`config.mk`:
```
export PLATFORM = asap7
export DESIGN_NAME = fpmul_share_arbiter
export DESIGN_NICKNAME = d
export VERILOG_FILES = /design/src/rtl/fpmul_share_arbiter.sv
export SDC_FILE = /design/constraint.sdc
export NUM_CORES = 1
export LEC_CHECK = 0
export BUFFER_PORTS_ARGS = -buffer_cell BUFx4_ASAP7_75t_R
export CORE_AREA = 1 1 19.6 19.8
export CORNER = TC
export DETAILED_ROUTE_END_ITERATION = 16
export DIE_AREA = 0 0 20.6 20.8
export MAX_ROUTING_LAYER = M5
export PLACE_DENSITY = 0.59
export SYNTH_ARGS = -nofsm -noshare
export SYNTH_HDL_FRONTEND = slang
export SYNTH_SLANG_ARGS = --single-unit
```
`constraint.sdc`:
```
# times in ps, capacitances in fF
create_clock -name clk -period 620 [get_ports clk]
set_input_delay 124 -clock clk [delete_from_list [all_inputs] [get_ports clk]]
set_output_delay 124 -clock clk [all_outputs]
set_load 1 [all_outputs]
```
`src/rtl/fpmul_share_arbiter.sv`:
```
// rtl/fpmul_share_arbiter.sv - round-robin arbiter sharing one FP multiplier across requesters
module fpmul_share_arbiter #(
  parameter int N_REQ          = 4,
  parameter int ID_W           = 2,
  parameter int TIMEOUT_CYCLES = 64
) (
  input  logic                  clk,
  input  logic                  rst_n,
  input  logic [N_REQ-1:0]      req_valid_i,
  output logic [N_REQ-1:0]      req_ready_o,
  input  logic [32*N_REQ-1:0]   req_a_i,
  input  logic [32*N_REQ-1:0]   req_b_i,
  output logic [31:0]           mul_a_o,
  output logic [31:0]           mul_b_o,
  output logic                  mul_start_o,
  input  logic                  mul_done_i,
  input  logic                  mul_nan_i,
  input  logic                  mul_inf_i,
  input  logic                  mul_ovf_i,
  input  logic                  mul_unf_i,
  input  logic [31:0]           mul_product_i,
  output logic                  rsp_valid_o,
  input  logic                  rsp_ready_i,
  output logic [ID_W-1:0]       rsp_id_o,
  output logic [31:0]           rsp_product_o,
  output logic [4:0]            rsp_flags_o,
  output logic                  busy_o
);

  localparam int CNT_W = (TIMEOUT_CYCLES > 1) ? $clog2(TIMEOUT_CYCLES) : 1;
  localparam logic [CNT_W-1:0] TO_LAST = CNT_W'(TIMEOUT_CYCLES - 1);

  typedef enum logic [1:0] {IDLE, ISSUE, WAIT, RESP} state_t;

  state_t             state;
  logic [ID_W-1:0]    last_grant;
  logic               done_q;
  logic [CNT_W-1:0]   wd_cnt;

  logic [2*N_REQ-1:0] valid_dbl;
  logic [2*N_REQ-1:0] valid_rot;
  logic [ID_W-1:0]    grant_idx;
  logic               grant_any;
  logic [31:0]        sel_a;
  logic [31:0]        sel_b;
  logic               done_edge;

  // Rotate the valid vector so bit 0 is the requester just after last_grant;
  // the lowest set bit of the rotated vector is the round-robin winner.
  always_comb begin
    valid_dbl = {req_valid_i, req_valid_i};
    valid_rot = valid_dbl >> (int'(last_grant) + 1);
    grant_any = |req_valid_i;
    grant_idx = '0;
    for (int i = N_REQ - 1; i >= 0; i--) begin
      if (valid_rot[i]) grant_idx = ID_W'((int'(last_grant) + 1 + i) % N_REQ);
    end
    sel_a = '0;
    sel_b = '0;
    for (int k = 0; k < N_REQ; k++) begin
      if (grant_idx == ID_W'(k)) begin
        sel_a = req_a_i[32*k +: 32];
        sel_b = req_b_i[32*k +: 32];
      end
    end
  end

  assign req_ready_o = (rst_n && state == IDLE && grant_any)
                     ? ({{(N_REQ-1){1'b0}}, 1'b1} << grant_idx) : '0;
  assign done_edge   = mul_done_i & ~done_q;
  assign busy_o      = (state != IDLE);

  always_ff @(posedge clk or negedge rst_n) begin
    if (!rst_n) begin
      state         <= IDLE;
      last_grant    <= ID_W'(N_REQ - 1);
      done_q        <= 1'b0;
      wd_cnt        <= '0;
      mul_a_o       <= '0;
      mul_b_o       <= '0;
      mul_start_o   <= 1'b0;
      rsp_valid_o   <= 1'b0;
      rsp_id_o      <= '0;
      rsp_product_o <= '0;
      rsp_flags_o   <= '0;
    end else begin
      done_q <= mul_done_i;
      case (state)
        IDLE: begin
          if (grant_any) begin
            mul_a_o     <= sel_a;
            mul_b_o     <= sel_b;
            rsp_id_o    <= grant_idx;
            last_grant  <= grant_idx;
            mul_start_o <= 1'b1;
            state       <= ISSUE;
          end
        end
        ISSUE: begin
          mul_start_o <= 1'b0;
          wd_cnt      <= '0;
          state       <= WAIT;
        end
        WAIT: begin
          // A fresh done edge takes precedence over a watchdog expiry in the same cycle.
          if (done_edge) begin
            rsp_product_o <= mul_product_i;
            rsp_flags_o   <= {1'b0, mul_nan_i, mul_inf_i, mul_ovf_i, mul_unf_i};
            rsp_valid_o   <= 1'b1;
            state         <= RESP;
          end else if (TIMEOUT_CYCLES != 0 && wd_cnt == TO_LAST) begin
            rsp_product_o <= 32'h7FC0_0000;
            rsp_flags_o   <= 5'b10000;
            rsp_valid_o   <= 1'b1;
            state         <= RESP;
          end else begin
            wd_cnt <= wd_cnt + 1'b1;
          end
        end
        RESP: begin
          if (rsp_ready_i) begin
            rsp_valid_o <= 1'b0;
            state       <= IDLE;
          end
        end
        default: state <= IDLE;
      endcase
    end
  end

endmodule

```
* Word level (Yosys, flattened, before mapping)
Index checks and enable logic that the tools add are counted.
** Storage, ports and cells
- Flip-flop bits (word level) :: 116
- Output and inout bits :: 110
- Word-level logic and storage cells :: 79
** Operators by class
- Add/subtract/negate cells :: 5
- Equality and inequality tests :: 12
- Shifts and indexed selects :: 2
- Muxes and demuxes :: 31
- Bitwise gates (word level) :: 2
- Reduce and logical (&&, ||, !) cells :: 16
** Operators by type and width (number)
- $mux 32 :: 10
- $mux 2 :: 8
- $mux 6 :: 2
- $pmux 6 s2 :: 1
- $mux 5 :: 2
- $reduce_bool 2->1 :: 5
- $reduce_and 3->1 :: 3
- $eq 2x2->1 const B :: 4
- $ne 2x2->1 const B :: 4
- $pmux 2 s4 :: 1
- $shr 8x3->4 :: 1
- $add 6x1->6 const B :: 1
- $eq 6x6->1 const B :: 1
- $reduce_and 2->1 :: 3
- $add 2x2->2 const B :: 2
- $eq 2x1->1 const B :: 2
- $logic_not 2->1 :: 2
- $mux 1 :: 4
- $mux 4 :: 1
- $pmux 1 s2 :: 2
- $reduce_or 4->1 :: 1
- $shl 1x2->4 const A :: 1
- $add 2x1->3 const B :: 1
- $ne 3x3->1 const B :: 1
- other kinds (4) :: 5

* Depth between registers and ports, before layout
Gate-level depths: netlist (run 1).
- Word-level depth :: 11
- Mapped depth :: 8

* Worst setup path before layout (run 1)
No wires, ideal clock.
- Kind :: input port to output port
- Start :: input port req_valid_i[3]
- End :: output port req_ready_o[3]
- Arrival time :: 288.4 ps
- Slack :: 207.6 ps
- Stages on the path :: 6
- Path buffers :: 1
- Path through :: NAND2x1 -> OA211x2 -> NOR3x1 -> AND2x2 -> BUFx2 -> AND3x1
** On the way
- Cells in the longest elaborated chain, start to end :: 7
- Elaborated cells on any way between the ends :: 9
** RTL lines
- start: declaration :: line 9 : input logic [N_REQ-1:0] req_valid_i,
- $shr 8x3->4 :: line 52 : valid_rot = valid_dbl >> (int'(last_grant) + 1);
- $mux 2 (4 in a row) :: line 56 : if (valid_rot[i]) grant_idx = ID_W'((int'(last_grant) + 1 + i) % N_REQ);
- $shl 1x2->4 :: line 69 : ? ({{(N_REQ-1){1'b0}}, 1'b1} << grant_idx) : '0;
- $mux 4 (*) :: line 69
- end: declaration :: line 10 : output logic [N_REQ-1:0] req_ready_o,
Mark *: on every way between the ends. The rest lies on a longest branch, timed or not.

* Final worst setup path (run 1)
- Start :: register last_grant[0]
- End :: output port req_ready_o[0]
** On the way
- Cells in the longest elaborated chain, start to end :: 8
- Elaborated cells on any way between the ends :: 11
** RTL lines
- start: declaration :: line 36 : logic [ID_W-1:0] last_grant;
- start signal: assignment :: line 76 : last_grant <= ID_W'(N_REQ - 1);
- start signal: assignment :: line 94 : last_grant <= grant_idx;
- $add 2x1->3 (*) :: line 56
- $add 2x1->2 or $shr 8x3->4 (tied branches) :: line 56, 52
- $mux 2 (3 in a row) :: line 56
- $mux 2 (*) :: line 56
- $shl 1x2->4 (*) :: line 69
- $mux 4 (*) :: line 69
Marks and branches as above.

==> results.toml, run 1 <==
[run_status]
status = "finished, final reports clean"

[logic_synthesis]
synthCells = 731
netlist_area_um2 = 102
yosys_warnings = 1
ys_seq_area_frac = 0.432
synth_cell_type_count = 28
syn_avg_cell_area_um2 = 0.139
ys_ff_latch = 116

[cts]
cts_buffers = 17
clock-root-buffer = "BUFx4"
clk_path_buf_depth = 2
clock_latency_ps = 87
htree_levels = 4
cts_tree = "done"
clk_pin_slew_ps = 16
cts_setup_buffers = 0
hold_buffers = 0
cts-resized-gates = 0
cts.sinks = 116

[finish]
instances_no_fill = 1369
multi_input_area_um2 = 47.0
diodes = 0
fill_cells = 1797
layout.nets = 1518
syn2layout_area_growth_pct = 50.9
regArea_um2 = 44.0
layout_commonest_cell = "BUFx4"
final_cell_mix = "BUFx4, AND3x1, INVx1, DFFASRHQNx1, TIEHIx1"
layout-drive-gt1-share = 0.490
final_util = 0.445

[grt]
grt_max_degree = 67
grt_pass1_wl_um = 5220
grt.total_usage = 0.129
grt-ovfl-total = 0
grt_pass1_vias = 8988

[sta]
max_slew_margin = 0.208
maxClockFrequency_ghz = 1.91
worst_pin_slew_ps = 254
hold_viol = 0
setup_tns_ps = 0
setup_viol = 0
finalCriticalPeriod_ps = 523
fin_skew_ps = 6.36
timing.final.crit_share = 0.843
maxSlewViolCount = 0
rsz0062_at_grt = "no"

[floorplan]
die_h_um = 20.8
initial_utilization = 0.295
io_pins = 410
die_area_um2 = 428
coreArea_um2 = 345
die_w_um = 20.6
rows = 69

[detailed_routing]
num_vias = 9608
wl_per_cell_um = 2.61
drt-total-wl_um = 3570
ant_nets = 0
drc_errors = 0
drt_pass1_iterations = 4
initialDrtViolationCount = 329
viasPerCell = 7.02

[worst_setup_path]
slowest_delay_ps = 77
arrival_ps = 399
worstSetupPathType = "reg -> out"
cp.required_ps = 496
cpMaxStageDelayCell = "DFFASRHQNx1"
rrSetupSlack_ps = 217
crit_path_end = "req_ready_o[0]"
reg2reg_to = "rsp_product_o[29]$_DFFE_PN0P_"
path_cells = "NAND2x1 -> OA211x2 -> OA21x2 -> AND2x4 -> AND3x1 -> BUFx4"
reg2reg_depth = 6
crit_start = "last_grant[0]$_DFFE_PN1P_"
reg2reg_from = "state[1]$_DFFE_PN0P_"
crit_fanout = 30
endpoint_kind = "output pin"
start_kind = "flop"

[run]
cap_violations = 0

[placement]
hpwlAfterDp_um = 2680
io_buffer_count = 409
gp_congestion = 0.651
dp.cells = 1337

[power]
irDropWorstVdd_v = 0.00337
power.leakage_nw = 119
total_power_w = 0.00151
powerDensity_nw_per_um2 = 9830

[min_path]
hold_class = "in -> reg"
cell type report:
class	count	area share
multi-input combinational	425	0.307
sequential	116	0.287
timing repair buffer	420	0.278
inverter	122	0.0349
tie	116	0.0331
tap	138	0.0262
clock buffer	20	0.0256
clock inverter	12	0.00893
metrics by stage:
| stage | setup slack, ps | hold WS (ps) | area [um^2] |
|---|---|---|---|
| after floorplan | 208 | 55.1 | 107 |
| after detailed placement | 122 | 57.2 | 148 |
| after CTS | 94.5 | 44.3 | 153 |
| after global routing | 80.2 | 39.6 | 153 |
| after global placement | 127 | 57.0 | 148 |
| final | 97.2 | 47.2 | 153 |
report_power, final:
group / internal, W / leakage (nW) / switching, W / total, W
Combinational: 0.000456 / 91.4 / 0.000373 / 0.000829
Sequential: 0.000383 / 20.9 / 0.0000453 / 0.000428
Clock: 0.000141 / 7.24 / 0.000110 / 0.000251
Total: 0.000980 / 119 / 0.000528 / 0.00151
cells in the mapped netlist (all sizes together):
cell type,number,share of area
OA211,3,0.0034
OA22,64,0.092
OA21,6,0.0060
OR3,5,0.0043
AOI21,3,0.0034
OR2,66,0.057
INV,122,0.053
NOR3,1,0.0016
BUF,67,0.052
TIEHI,1,0.00043
AND3,135,0.12
OAI21,8,0.0092
NAND2,7,0.0060
AOI22,9,0.013
AOI221,1,0.0020
NAND3,1,0.0029
AND2,9,0.0089
DFFASRHQN,116,0.43
AO32,28,0.032
AO221,64,0.092
AO21,9,0.0077
NOR2,5,0.0043
OR5,1,0.0011
registers in the layout (all words and copies together) (netlist names):
signal	flops
mul_a_o	32
mul_b_o	32
rsp_product_o	32
wd_cnt	6
rsp_flags_o	5
last_grant	2
rsp_id_o	2
state	2
done_q	1
mul_start_o	1
rsp_valid_o	1
logic make-up after synthesis:
logic type,count (synthesis),synth area share
AO/OA/AOI/OAI,195,0.260
buffers and inverters,189,0.105
flip-flops,116,0.432
other,1,0.000430
AND/OR/NAND/NOR,230,0.202
worst min path at each step:
stage                       startpoint                      end  slack (ps)  cells after the start
6_report                    mul_done_i         done_q$_DFF_PN0_          47                      1
5_1_grt                     mul_done_i         done_q$_DFF_PN0_          40                      1
4_1_cts                     mul_done_i         done_q$_DFF_PN0_          44                      1
3_5_place_dp   rsp_valid_o$_DFFE_PN0P_  rsp_valid_o$_DFFE_PN0P_          57                      1
3_3_place_gp   rsp_valid_o$_DFFE_PN0P_  rsp_valid_o$_DFFE_PN0P_          57                      1
2_1_floorplan  rsp_valid_o$_DFFE_PN0P_  rsp_valid_o$_DFFE_PN0P_          55                      1
critical path: cells and delay by family, from the launching register on:
kind                   cells  cell delay [ps]
buffers and inverters      1               26
DFF                        1               77
and+or+nand+nor            3              114
AOI/OAI and AO/OA          2               86
routing by layer:
metal	wire length (um)	vias up	share of wire	track usage
M5	298	0	0.083	0.0501
M3	1470	771	0.41	0.168
M7	0	-	0	-
M6	0	0	0	-
M1	-	3473	-	-
M4	453	252	0.13	0.0531
M2	1340	5112	0.38	0.222
No activity file was read; power rests on OpenSTA's default activity.
==> run 2: changes to the inputs <==
--- a/config.mk
+++ b/config.mk
@@ -11,7 +11,7 @@
 export DETAILED_ROUTE_END_ITERATION = 16
 export DIE_AREA = 0 0 20.6 20.8
 export MAX_ROUTING_LAYER = M5
-export PLACE_DENSITY = 0.59
+export PLACE_DENSITY = 0.61
 export SYNTH_ARGS = -nofsm -noshare
 export SYNTH_HDL_FRONTEND = slang
 export SYNTH_SLANG_ARGS = --single-unit
==> constraint.sdc (replaced) <==
# times in ps, capacitances in fF
create_clock -name clk -period 460 [get_ports clk]
set_input_delay 92 -clock clk [delete_from_list [all_inputs] [get_ports clk]]
set_output_delay 92 -clock clk [all_outputs]
set_load 1 [all_outputs]
==> results.toml, run 2 (same netlist as run 1, synthesis figures left out) <==
[finish]
instances_no_fill = 1374
fill_cells = 1817
diodes = 0
syn2layout_area_growth_pct = 51.3
layout.nets = 1524
final_cell_mix = "BUFx4, AND3x1, INVx1, DFFASRHQNx1, TIEHIx1"
layout-drive-gt1-share = 0.492
layout_commonest_cell = "BUFx4"
reg_top3 = "mul_a_o (32), mul_b_o (32), rsp_product_o (32)"

[sta]
holdWs_ps = 10.2
finalCriticalPeriod_ps = 444
setup_viol = 0
rsz0062_at_grt = "no"
worst_pin_slew_ps = 238
setup_tns_ps = 0
maxClockFrequency_ghz = 2.25
fin_skew_ps = 5.64
hold_viol = 0
max_slew_margin = 0.257
maxSlewViolCount = 0
timing.final.crit_share = 0.965

[detailed_routing]
viasPerCell = 7.02
wl_per_cell_um = 2.57
drc_errors = 0
drt-total-wl_um = 3540
drt_pass1_iterations = 4
num_vias = 9647
initialDrtViolationCount = 346
ant_nets = 0

[worst_setup_path]
path_cells = "NAND2x1 -> OA211x2 -> OR3x1 -> AND2x4 -> AND3x1 -> BUFx4"
worstSetupPathType = "reg -> out"
cpMaxStageDelayCell = "DFFASRHQNx1"
slowest_delay_ps = 74
endpoint_kind = "output pin"
critPathBufInv = 1
arrival_ps = 352
start_kind = "flop"
cp.required_ps = 368
crit_fanout = 30
crit_family = "simple AND/OR/NAND/NOR gates"

[run]
cap_violations = 0

[cts]
cts_buffers = 17
clock_latency_ps = 84
clk_path_buf_depth = 2
cts.sinks = 116
clk_pin_slew_ps = 14
hold_buffers = 0
cts_setup_buffers = 0
htree_levels = 4
clock-root-buffer = "BUFx4"
cts_tree = "done"
cts-resized-gates = 0

[power]
total_power_w = 0.00204
p_int_w = 0.00134
p_seq_frac = 0.284
pwr-share-clk = 0.166
power.net_switching_w = 0.000694
powerDensity_nw_per_um2 = 13200
sw_frac_of_total = 0.341
combPwrFrac = 0.550
power.leakage_nw = 120
irDropWorstVdd_v = 0.00282

[grt]
grt_pass1_wl_um = 5250
grt_pass1_vias = 8883
grt-ovfl-total = 0
grt.total_usage = 0.129
grt_max_degree = 66

[floorplan]
io_pins = 410
die_w_um = 20.6
rows = 69
coreArea_um2 = 345
die_h_um = 20.8
initial_utilization = 0.295
die_area_um2 = 428

[placement]
gp_congestion = 0.619
io_buffer_count = 409
hpwlAfterDp_um = 2660
dp.cells = 1343

[min_path]
hold_class = "in -> async"

[run_status]
status = "finished, final reports clean"
## run 2: cell types whose count changed in the layout (fill, tap and decap cells not counted), sizes merged
cell / change
INV: -5
BUF: +11
CKINVDC: -1
## run 2: cell type report
| class | instances | area [um^2] | share of cell area |
|---|---|---|---|
| Multi-Input combinational cell | 425 | 47.0 | 0.306 |
| Sequential cell | 116 | 44.0 | 0.286 |
| Timing Repair Buffer | 426 | 43.3 | 0.281 |
| Inverter | 122 | 5.35 | 0.0348 |
| Tie cell | 116 | 5.07 | 0.0330 |
| Clock buffer | 25 | 4.62 | 0.0300 |
| Tap cell | 138 | 4.02 | 0.0262 |
| Clock inverter | 6 | 0.496 | 0.00322 |
## run 2: path summary, 6_finish.rpt
path	from	end	slack [ps]	cells after the start
max in group asynchronous	rst_n	last_grant[0]$_DFFE_PN1P_	278	2
min in group clk	mul_done_i	done_q$_DFF_PN0_	18	1
min	rst_n	mul_a_o[5]$_DFFE_PN0P_	10	1
min reg2reg	rsp_valid_o$_DFFE_PN0P_	rsp_valid_o$_DFFE_PN0P_	57	1
max	last_grant[0]$_DFFE_PN1P_	req_ready_o[0]	16	6
max reg2reg	last_grant[0]$_DFFE_PN1P_	mul_b_o[2]$_DFFE_PN0P_	86	7
## run 2: layer usage
| metal | global-route usage | up-vias | wire (um) |
|---|---|---|---|
| M7 | - | - | 0 |
| M6 | - | 0 | 0 |
| M5 | 0.0528 | 0 | 328 |
| M4 | 0.0466 | 268 | 396 |
| M3 | 0.172 | 736 | 1470 |
| M2 | 0.219 | 5159 | 1340 |
| M1 | - | 3484 | - |
## run 2: power by group through the flow
stage	combinational, W	sequential (W)	clock [W]
global placement	0.00112	0.000584	0
global route	0.00118	0.000585	0.000355
detailed placement	0.00113	0.000584	0
finish	0.00112	0.000577	0.000338
floorplan	0.000755	0.000575	0
CTS	0.00113	0.000578	0.000343
## run 2: worst reg2reg max path: cells and delay by family, from the launching register on
family,cells,stage delay [ps]
simple gates,3,136
flops,1,74
compound gates,3,81
buf+inv,1,62
## run 2: metrics by stage
| step | instance area [um^2] | util | worst slack (ps) |
|---|---|---|---|
| global route | 154 | 0.446 | 1.47 |
| finish | 154 | 0.446 | 16.3 |
| detailed placement | 149 | 0.431 | 59.6 |
| global placement | 149 | 0.431 | 61.6 |
| CTS | 154 | 0.446 | 8.73 |
| floorplan | 107 | - | 112 |
